**config.mk**
```make
export PLATFORM = asap7
export DESIGN_NAME = mac_share_arbiter_flat
export DESIGN_NICKNAME = d
export VERILOG_FILES = /design/src/rtl/mac_share_arbiter_if.sv /design/src/rtl/mac_share_arbiter.sv /design/src/flat_wrapper.sv
export SDC_FILE = /design/constraint.sdc
export NUM_CORES = 1
export LEC_CHECK = 0
export BUFFER_PORTS_ARGS = -buffer_cell BUFx2_ASAP7_75t_R
export CAP_MARGIN = 15
export CORE_UTILIZATION = 25
export CORNER = TC
export DETAILED_ROUTE_END_ITERATION = 6
export GPL_TIMING_DRIVEN = 0
export PLACE_DENSITY = 0.54
export SLEW_MARGIN = 30
export SYNTH_ARGS = -nofsm -noshare
export SYNTH_HDL_FRONTEND = slang
export SYNTH_SLANG_ARGS = --single-unit
```
**constraint.sdc**
```tcl
# times in ps, capacitances in fF
create_clock -name CLK -period 1670 [get_ports CLK]
set_clock_uncertainty 20 [all_clocks]
set_input_delay 417.5 -clock CLK [delete_from_list [all_inputs] [get_ports CLK]]
set_output_delay 417.5 -clock CLK [all_outputs]
set_load 1 [all_outputs]
```
**src/rtl/mac_share_arbiter_if.sv**
```systemverilog
// Bundle of request, operand and result signals between the four requesting
// engines and the shared multiply-accumulate arbiter.
//
// Handshake: requester i transfers an operation on a rising clock edge where
// REQ[i] and GNT[i] are both high. It holds its operand slice stable while
// REQ[i] is high and GNT[i] is low. Results carry no backpressure: RES,
// RES_ID are meaningful only in a cycle where RES_VALID is high.
interface mac_share_arbiter_if;
    logic        EN;
    logic [3:0]  REQ;
    logic [31:0] A_BUS;
    logic [31:0] B_BUS;
    logic [31:0] C_BUS;
    logic [3:0]  ADD_SUB;
    logic [3:0]  GNT;
    logic [15:0] RES;
    logic        RES_VALID;
    logic [1:0]  RES_ID;
    logic        BUSY;

    // Arbiter side.
    modport slave (
        input  EN, REQ, A_BUS, B_BUS, C_BUS, ADD_SUB,
        output GNT, RES, RES_VALID, RES_ID, BUSY
    );

    // Requester / environment side.
    modport master (
        output EN, REQ, A_BUS, B_BUS, C_BUS, ADD_SUB,
        input  GNT, RES, RES_VALID, RES_ID, BUSY
    );
endinterface

```
**src/rtl/mac_share_arbiter.sv**
```systemverilog
// Round-robin arbiter in front of one shared 8x8 multiply with add/subtract.
// One operation per cycle enters stage 1, moves unconditionally to stage 2,
// and is computed into the registered result the cycle after that.
module mac_share_arbiter (
    input  logic                  CLK,
    input  logic                  RST_N,
    mac_share_arbiter_if.slave    bus
);

    // Priority pointer: requester that is searched first.
    logic [1:0]  pri_q, pri_d;

    // Stage 1 registers.
    logic        v1_q, v1_d;
    logic [7:0]  a1_q, a1_d;
    logic [7:0]  b1_q, b1_d;
    logic [7:0]  c1_q, c1_d;
    logic        op1_q, op1_d;
    logic [1:0]  id1_q, id1_d;

    // Stage 2 registers.
    logic        v2_q, v2_d;
    logic [7:0]  a2_q, a2_d;
    logic [7:0]  b2_q, b2_d;
    logic [7:0]  c2_q, c2_d;
    logic        op2_q, op2_d;
    logic [1:0]  id2_q, id2_d;

    // Output registers.
    logic [15:0] res_q, res_d;
    logic [1:0]  res_id_q, res_id_d;
    logic        res_valid_q, res_valid_d;

    // Arbitration results.
    logic [3:0]  gnt;
    logic [1:0]  win_id;
    logic        win_found;
    logic [1:0]  idx;

    // Operand slice of the winning requester.
    logic [7:0]  a_sel, b_sel, c_sel;
    logic        op_sel;

    // Datapath.
    logic [15:0] mult;
    logic [15:0] res_calc;

    // Round-robin search starting at the pointer; first requester found wins.
    always_comb begin
        gnt       = 4'b0000;
        win_id    = 2'd0;
        win_found = 1'b0;
        idx       = 2'd0;
        for (int k = 0; k < 4; k++) begin
            idx = pri_q + 2'(k);
            if (bus.EN && bus.REQ[idx] && !win_found) begin
                gnt[idx]  = 1'b1;
                win_id    = idx;
                win_found = 1'b1;
            end
        end
    end

    // Pick the winner's operand slice out of the packed buses.
    always_comb begin
        a_sel  = bus.A_BUS[8*win_id +: 8];
        b_sel  = bus.B_BUS[8*win_id +: 8];
        c_sel  = bus.C_BUS[8*win_id +: 8];
        op_sel = bus.ADD_SUB[win_id];
    end

    // Unsigned multiply, zero-extended addend, wrap-around add or subtract.
    always_comb begin
        mult     = 16'(a2_q) * 16'(b2_q);
        res_calc = op2_q ? (16'(c2_q) + mult) : (16'(c2_q) - mult);
    end

    // Next-state for pointer, pipeline stages and output registers.
    always_comb begin
        pri_d       = win_found ? (win_id + 2'd1) : pri_q;

        v1_d        = win_found;
        a1_d        = win_found ? a_sel  : a1_q;
        b1_d        = win_found ? b_sel  : b1_q;
        c1_d        = win_found ? c_sel  : c1_q;
        op1_d       = win_found ? op_sel : op1_q;
        id1_d       = win_found ? win_id : id1_q;

        v2_d        = v1_q;
        a2_d        = a1_q;
        b2_d        = b1_q;
        c2_d        = c1_q;
        op2_d       = op1_q;
        id2_d       = id1_q;

        res_valid_d = v2_q;
        res_d       = v2_q ? res_calc : res_q;
        res_id_d    = v2_q ? id2_q    : res_id_q;
    end

    // State registers; reset discards anything in flight.
    always_ff @(posedge CLK or negedge RST_N) begin
        if (!RST_N) begin
            pri_q       <= 2'd0;
            v1_q        <= 1'b0;
            a1_q        <= 8'd0;
            b1_q        <= 8'd0;
            c1_q        <= 8'd0;
            op1_q       <= 1'b0;
            id1_q       <= 2'd0;
            v2_q        <= 1'b0;
            a2_q        <= 8'd0;
            b2_q        <= 8'd0;
            c2_q        <= 8'd0;
            op2_q       <= 1'b0;
            id2_q       <= 2'd0;
            res_q       <= 16'd0;
            res_id_q    <= 2'd0;
            res_valid_q <= 1'b0;
        end else begin
            pri_q       <= pri_d;
            v1_q        <= v1_d;
            a1_q        <= a1_d;
            b1_q        <= b1_d;
            c1_q        <= c1_d;
            op1_q       <= op1_d;
            id1_q       <= id1_d;
            v2_q        <= v2_d;
            a2_q        <= a2_d;
            b2_q        <= b2_d;
            c2_q        <= c2_d;
            op2_q       <= op2_d;
            id2_q       <= id2_d;
            res_q       <= res_d;
            res_id_q    <= res_id_d;
            res_valid_q <= res_valid_d;
        end
    end

    assign bus.GNT       = gnt;
    assign bus.RES       = res_q;
    assign bus.RES_ID    = res_id_q;
    assign bus.RES_VALID = res_valid_q;
    assign bus.BUSY      = v1_q | v2_q | res_valid_q;

endmodule

```
**src/flat_wrapper.sv**
```systemverilog
// flat-port wrapper written by rule: the top's interface ports become plain ports
module mac_share_arbiter_flat 
  (CLK, RST_N, bus_EN, bus_REQ, bus_A_BUS, bus_B_BUS, bus_C_BUS, bus_ADD_SUB, bus_GNT, bus_RES, bus_RES_VALID, bus_RES_ID, bus_BUSY);
  mac_share_arbiter_if bus_i ();
  input  logic CLK;
  input  logic RST_N;
  input wire logic [$bits(bus_i.EN)-1:0] bus_EN;
  input wire logic [$bits(bus_i.REQ)-1:0] bus_REQ;
  input wire logic [$bits(bus_i.A_BUS)-1:0] bus_A_BUS;
  input wire logic [$bits(bus_i.B_BUS)-1:0] bus_B_BUS;
  input wire logic [$bits(bus_i.C_BUS)-1:0] bus_C_BUS;
  input wire logic [$bits(bus_i.ADD_SUB)-1:0] bus_ADD_SUB;
  output wire logic [$bits(bus_i.GNT)-1:0] bus_GNT;
  output wire logic [$bits(bus_i.RES)-1:0] bus_RES;
  output wire logic [$bits(bus_i.RES_VALID)-1:0] bus_RES_VALID;
  output wire logic [$bits(bus_i.RES_ID)-1:0] bus_RES_ID;
  output wire logic [$bits(bus_i.BUSY)-1:0] bus_BUSY;
  assign bus_i.EN = bus_EN;
  assign bus_i.REQ = bus_REQ;
  assign bus_i.A_BUS = bus_A_BUS;
  assign bus_i.B_BUS = bus_B_BUS;
  assign bus_i.C_BUS = bus_C_BUS;
  assign bus_i.ADD_SUB = bus_ADD_SUB;
  assign bus_GNT = bus_i.GNT;
  assign bus_RES = bus_i.RES;
  assign bus_RES_VALID = bus_i.RES_VALID;
  assign bus_RES_ID = bus_i.RES_ID;
  assign bus_BUSY = bus_i.BUSY;
  mac_share_arbiter u_core (.CLK(CLK), .RST_N(RST_N), .bus(bus_i));
endmodule
```
Yosys cells after proc, flatten, opt, wreduce, memory -nomap -nowiden --
Cells that the tools add are included.
Operators by class: $lt $le $gt $ge 9, add/sub/neg operators 6, $mul 1, reductions and logical operators 14, muxes and demuxes 31, shift-type cells 3, bitwise logic cells 5
Operator list (number):
- 32-bit by 6-bit indexed part select with 8-bit output | 3
- 8-bit by 16-bit adder with 16-bit output | 1
- 8-bit by 8-bit multiplier with 16-bit output | 1
- 16-bit two-way mux | 1
- 4-bit two-way mux | 4
- 8-bit by 16-bit subtractor with 16-bit output | 1
- 2-bit by 3-bit < comparator with 1-bit output, second input constant | 5
- 1-bit two-way mux | 13
- 4-bit bitwise OR | 3
- 1-bit logical AND | 11
- 1-bit binary-select mux with 2-bit select | 5
- 1-bit demux with 2-bit select | 4
- 2-bit by 1-bit >= comparator with 1-bit output, second input constant | 4
- 2-bit two-way mux | 4
- 2-bit by 1-bit adder with 2-bit output, second input constant | 2
- 2-bit adder, second input constant | 2
- 1-bit logical NOT | 3
- 1-bit bitwise OR | 2
Storage, ports and cells: output and inout bits 24, input port bits 107, flip-flop bits (word level) 77, logic and storage cells 85

Depth between registers and ports, before layout --
Gate-level depths: netlist (run 1).
word-level depth 15, mapped depth 24, gate-level depth less buffers 23

Worst setup path after synthesis (run 1) --
Ideal clock, no wire load.
path kind input port to output port, from input port bus_REQ[2], to output port bus_GNT[3], stages on the path 11, required time 1232.5 ps, arrival 729.2 ps, setup slack 503.3 ps, path buffers 1, cell sequence NAND2x1 -> OA21x2 -> AOI211x1 -> OR4x1 -> AO21x1 -> NAND2x1 -> AO32x1 -> NOR2x1 -> AO21x1 -> BUFx2 -> AND2x2
On the way: longest elaborated chain between the ends 13, elaborated cells on any way between the ends 28, classes of those cells 15 x mux; 3 x bitwise; 10 x reduce/logical
RTL lines:
- start: declaration | RTL line flat_wrapper.sv:8 | input wire logic [$bits(bus_i.REQ)-1:0] bus_REQ;
- 1-bit binary-select mux with 2-bit select | RTL line mac_share_arbiter.sv:56 | if (bus.EN && bus.REQ[idx] && !win_found) begin
- 1-bit two-way mux (implied by the code) | RTL line mac_share_arbiter.sv:56
- 1-bit logical AND | RTL line mac_share_arbiter.sv:56
- 1-bit two-way mux | RTL line mac_share_arbiter.sv:56
- 1-bit logical NOT | RTL line mac_share_arbiter.sv:56
- 1-bit logical AND | RTL line mac_share_arbiter.sv:56
- 1-bit two-way mux | RTL line mac_share_arbiter.sv:56
- 1-bit logical NOT | RTL line mac_share_arbiter.sv:56
- 1-bit logical AND | RTL line mac_share_arbiter.sv:56
- 1-bit two-way mux | RTL line mac_share_arbiter.sv:56
- 1-bit logical NOT | RTL line mac_share_arbiter.sv:56
- 1-bit logical AND | RTL line mac_share_arbiter.sv:56
- 4-bit two-way mux * | RTL line mac_share_arbiter.sv:56
- end: declaration | RTL line flat_wrapper.sv:13 | output wire logic [$bits(bus_i.GNT)-1:0] bus_GNT;
Every way passes the cells marked *; elsewhere a longest branch is shown, timed or not. The select of a mux whose other input is x is not followed.

Worst setup path in the final report (run 1) --
Same ends and word-level chain as after synthesis.

==> qor.yml, run 1 <==
status: "finished clean"
final.period_utilization_pct: 74.6
rsz0062_at_grt: "no"
numCtsBuffers: 9
numPortBuffers: 130
fmax_mhz: 802
yosys_warnings: 1
syn_avg_cell_area_sq_um: 0.122
io_pins: 131
die_area_sq_um: 511
synth_area_sq_um: 106
rows: 76
ys_seq_area_share_pct: 27.5
die_h_um: 22.6
ctsRootBufferMaster: "BUFx4"
grt_pass1_vias: 7230
worstPathRequired_ps: 1233
cts_max_path_buffers: 2
die_w_um: 22.6
worstSetupPathType: "primary input to output pin"
cp.arrival_ps: 809
wl_per_cell_um: 1.74
maxSlewViolCount: 0
async_flop_share_pct: 100
worstHoldStart: "u_core.c1_q[7]"
nNetsFinal: 1233
clkTransAtPathRegs_ps: 27
drtIter0Drc: 122
place_area_sq_um: 124
wirelength_um: 2170
rr_startpoint: "u_core.a2_q[1]"
cts_tree: "built"
vias: 7519
cts_setup_buffers: 0
r2r_cells: 22
hold_viol_final: 0
grt_max_degree: 35
r2r-end: "u_core.bus.RES[9]"
area_growth_pct: 18.7
grt_pass1_wl_um: 3560
dr.pass1.iters: 4
track_usage_pct: 5.30
cap_violations: 0
fin_crit_ps: 1246
post_cts_resized: 0
finalWeightedCongestion: 0.551
drc: 0
drt.antenna.violating_nets: 0
critPathMaxFanout: 10
diodes: 0
hp-class: "flop to flop"
insertion_delay_ps: 67
synth_cell_types: 45
dp_hpwl_um: 1870
coreArea_sq_um: 422
setup_tns_ps: 0
setup.worst_path.end_class: "output pin"
r2r_setup_slack_ps: 741
fin_area_sq_um: 126
slew-limit-headroom_pct: 59.8
htreeDepth: 3
cts_hold_buf: 0
netlist_instances: 867
overflow: 0
start_util_pct: 25.1
min_path_cells: 1
hold_ws_ps: 24.9
worst_pin_slew_ps: 129
ys_ff_latch: 77
drive_above_1_share_pct: 39.9
crit_path_start_kind: "primary input"
finalSetupViolations: 0
hold_end: "u_core.c2_q[7]"
viasPerCell: 6.05
synth_ff_type: "DFFASRHQNx1"
cts.sinks: 77
==> per-layer routing <==
metal | vias up | wire, um | track usage (%)
M1 | 3033 | - | -
M2 | 4136 | 918 | 12.3
M3 | 302 | 1010 | 10.3
M4 | 48 | 190 | 2.32
M5 | 0 | 43 | 0.996
M6 | 0 | 0 | 0
M7 | - | 0 | 0
==> critical path, stage by stage <==
cell	delay (ps)
BUFx2	20
NAND2x1	14
OA21x2	28
AOI211x1	34
OR4x1	49
AO21x1	35
NAND2x1	31
AO32x1	32
NOR2x1	15
AO21x1	41
BUFx2	40
AND2x2	30
BUFx2	21
==> through the flow <==
| step | instances | util, % | worst slack, ps |
|---|---|---|---|
| global placement | 1225 | 29.2 | 424 |
| global route | 1243 | 29.8 | 408 |
| finish | 1243 | 29.8 | 424 |
| CTS | 1243 | 29.8 | 421 |
| floorplan | 943 | - | 503 |
| detailed placement | 1227 | 29.4 | 422 |
==> layout make-up <==
class,count,area [sq um]
Buffer,50,3.82
Clock buffer,11,1.17
Clock inverter,5,0.744
Fill cell,2050,296
Inverter,178,7.81
Multi-Input combinational cell,561,65.3
Sequential cell,77,29.2
Tap cell,152,4.43
Tie cell,77,3.37
Timing Repair Buffer,132,10.1
==> how the worst max path moves through the flow <==
stage	slack, ps	cells past startpoint	startpoint	end
4_1_cts	421	13	bus_REQ[2]	bus_GNT[3]
3_5_place_dp	422	13	bus_REQ[2]	bus_GNT[3]
3_3_place_gp	424	13	bus_REQ[2]	bus_GNT[3]
5_1_grt	408	13	bus_REQ[2]	bus_GNT[3]
2_1_floorplan	503	11	bus_REQ[2]	bus_GNT[3]
6_report	424	13	bus_REQ[2]	bus_GNT[3]
==> cells in the mapped netlist, types with 16 or more instances <==
library cell	count	area [sq um]
AND3x1	17	1.49
OA211x2	63	7.35
DFFASRHQNx1	77	29.2
FAx1	40	8.16
NAND2x1	72	6.30
INVx1	177	7.74
XNOR2x2	46	7.38
OAI21x1	39	4.55
OR3x1	16	1.40
NOR2x1	70	6.12
AND2x2	27	2.36
OA21x2	47	4.80
OR2x2	17	1.49
BUFx2	46	3.35
AO21x1	28	2.45
==> sequential cells by signal, indices dropped and copies added (netlist names) <==
register,count
u_core.a1_q,8
u_core.a2_q,8
u_core.b1_q,8
u_core.b2_q,8
u_core.bus.RES,16
u_core.bus.RES_ID,2
u_core.bus.RES_VALID,1
u_core.c1_q,8
u_core.c2_q,8
u_core.id1_q,2
u_core.id2_q,2
u_core.op1_q,1
u_core.op2_q,1
u_core.pri_q,2
u_core.res_valid_d,1
u_core.v1_q,1
==> kinds of logic (layout without fill, tap and decap cells) <==
kind of cell	count (synthesis)	count (layout)	synth area share, %
other cells	1	77	0.0412
compound gates	208	208	22.5
xor+xnor	61	61	9.27
flops	77	77	27.5
buf+inv	228	376	11.0
simple gates	239	239	20.4
fa+ha+maj	53	53	9.30
==> cells in the final DEF (no fill, tap or decap), drive strengths merged, types with 2 or more instances in the layout <==
cell / synthesis / final
AND2: 27 / 27
AND3: 18 / 18
AND4: 3 / 3
AO21: 29 / 29
AO22: 4 / 4
AO32: 3 / 3
AOI21: 9 / 9
AOI211: 2 / 2
AOI221: 2 / 2
BUF: 50 / 193
DFFASRHQN: 77 / 77
FA: 40 / 40
INV: 178 / 182
MAJ: 13 / 13
NAND2: 72 / 72
NAND3: 2 / 2
NOR2: 70 / 70
NOR3: 3 / 3
OA21: 47 / 47
OA211: 63 / 63
OA31: 4 / 4
OAI21: 39 / 39
OAI22: 2 / 2
OR2: 17 / 17
OR3: 17 / 17
OR4: 8 / 8
TIEHI: 1 / 77
XNOR2: 49 / 49
XOR2: 12 / 12
Power of run 1 is left out: the tool's default activity adds up to more than one toggle a clock period on the data nets, which glitch-free logic cannot reach.
==> run 2: changes to the inputs <==
ABC_AREA = 1   (was default)
clock period = 1230 ps   (was 1670 ps; I/O delays follow)
==> run 2 against run 1 <==
Net effect: sequential share of layout area increased by 1.5 points; non-clock buffer count down 11; count of clock-buffer cells in the layout fell by 1; utilization up 0.38 points; area after synthesis decreased by 6.6%; global-route usage down 0.17 points; register-to-register slack got worse by 410 ps; first-iteration DRC count is 15% lower; worst hold slack gained 2.2 ps; setup slack worse by 200 ps; highest routed layer unchanged.
==> qor.yml, run 2 <==
die_area_sq_um: 480
netlist_instances: 752
post-route-util_pct: 30.2
rows: 73
crit_slowest_cell: "BUFx4f"
synth_common_cells: "132 x INVx1, 93 x NOR2x1, 77 x DFFASRHQNx1"
hold_end: "u_core.res_valid_d"
ys_ff_latch: 77
synth_area_leaders: "DFFASRHQNx1 29%, FAx1 8.2%, NOR2x1 8.2%, XOR2x2 7.4%, AOI22x1 6.2%"
cp.arrival_ps: 683
post_cts_resized: 0
hp-class: "flop to flop"
crit_top_cell: "AND2x2"
hold_ws_ps: 27.1
place_ws_ps: 223
cap_violations: 0
synth_ff_type: "DFFASRHQNx1"
largest_register_ffs: 16
synth_cell_types: 45
coreArea_sq_um: 392
cts_max_path_buffers: 2
r2r_setup_slack_ps: 334
vias: 6502
finalWeightedCongestion: 0.543
yosysTopAreaCell: "DFFASRHQNx1"
cts_hold_buf: 0
diodes: 0
setup_tns_ps: 0
async_flop_share_pct: 100
final_common_cell: "BUFx2"
critPathBufInv: 4
clkTransAtPathRegs_ps: 24
wirelength_um: 1910
overflow: 0
htreeDepth: 3
r2r-end: "u_core.bus.RES[12]"
insertion_delay_ps: 67
viasPerCell: 5.80
final_cell_mix: "146 x BUFx2, 132 x INVx1, 93 x NOR2x1"
synth_most_common_cell: "INVx1"
critPathMaxStageDelay_ps: 34
cts_setup_buffers: 0
setup.worst_path.end_class: "output pin"
yosys_warnings: 1
dr.pass1.iters: 4
slew-limit-headroom_pct: 46.9
track_usage_pct: 5.14
area_growth_pct: 19.3
rsz0062_at_grt: "no"
drive_above_1_share_pct: 34.8
die_w_um: 21.9
status: "finished clean"
drt.antenna.violating_nets: 0
min_path_cells: 1
worst_slack_ps: 220
worstPathRequired_ps: 903
ys_seq_area_share_pct: 29.4
nNetsFinal: 1118
numCtsBuffers: 9
synth_area_sq_um: 99.1
route.m4.wl_um: 170
grt_max_degree: 33
synth_top_cell_area_share_pct: 29.4
drc: 0
path_cells: "BUFx2 > AND2x2 > AO21x1 > OA21x2 > AO21x2 > NOR2x2 > NAND2x1 > AOI21x1 > OAI21x1 > AND2x2 > NAND2x1 > AND2x2 > BUFx6f > NOR2x2 > BUFx4f > BUFx2"
start_util_pct: 25.3
syn_avg_cell_area_sq_um: 0.132
worstHoldStart: "u_core.v1_q"
crit_path_start_kind: "primary input"
final.period_utilization_pct: 82.1
rr_startpoint: "u_core.b2_q[3]"
critPathMaxFanout: 10
io_pins: 131
critical_path.top_delay_family: "simple AND/OR/NAND/NOR gates"
grt_pass1_vias: 6570
worst_pin_slew_ps: 170
hold_viol_final: 0
die_h_um: 21.9
numPortBuffers: 130
drtIter0Drc: 104
wl_per_cell_um: 1.71
maxSlewViolCount: 0
fin_crit_ps: 1010
cts.sinks: 77
dp_hpwl_um: 1680
cts_tree: "built"
wl_m3_um: 951
r2r_cells: 24
ctsRootBufferMaster: "BUFx4"
grt_pass1_wl_um: 3220
worstSetupPathType: "primary input to output pin"
finalSetupViolations: 0
fmax_mhz: 990
wirelength_m2_um: 755
run 2: logic make-up (layout without fill, tap and decap cells):
family / Yosys count / after routing / synth area share [%]
buf+inv: 176 / 324 / 10.3
simple gates: 216 / 216 / 21.1
fa+ha+maj: 41 / 41 / 8.38
xor+xnor: 55 / 55 / 8.96
flops: 77 / 77 / 29.4
other cells: 1 / 77 / 0.0441
compound gates: 186 / 186 / 21.8
run 2: final cells by class:
cell class	count	area [sq um]
Tie cell	77	3.37
Multi-Input combinational cell	498	59.6
Tap cell	146	4.26
Buffer	39	4.17
Clock buffer	10	0.991
Clock inverter	6	0.467
Timing Repair Buffer	132	10.1
Inverter	137	6.08
Sequential cell	77	29.2
Fill cell	1899	273
run 2: worst max path at each step:
stage                          start    endpoint  slack (ps)  depth (start not counted)
after global routing      bus_REQ[2]  bus_GNT[2]         207                         16
final                     bus_REQ[2]  bus_GNT[2]         220                         16
after CTS                 bus_REQ[2]  bus_GNT[2]         222                         16
after detailed placement  bus_REQ[2]  bus_GNT[2]         223                         16
after global placement    bus_REQ[2]  bus_GNT[2]         224                         16
after floorplan           bus_REQ[2]  bus_GNT[2]         292                         14
run 2: metrics by stage:
step	cell area, sq um	std cells
after floorplan	102	828
after global placement	116	1104
after detailed placement	117	1106
after CTS	118	1122
after global routing	118	1122
final	118	1122
run 2: layer usage:
metal | GRT usage [%] | up-vias | part of all wire [%]
M7 | 0 | - | 0
M6 | 0 | 0 | 0
M5 | 1.07 | 0 | 1.9
M4 | 2.49 | 54 | 8.9
M3 | 10.5 | 256 | 50
M2 | 11.0 | 3560 | 39
M1 | - | 2632 | -
Power of run 2 is left out for the same reason.
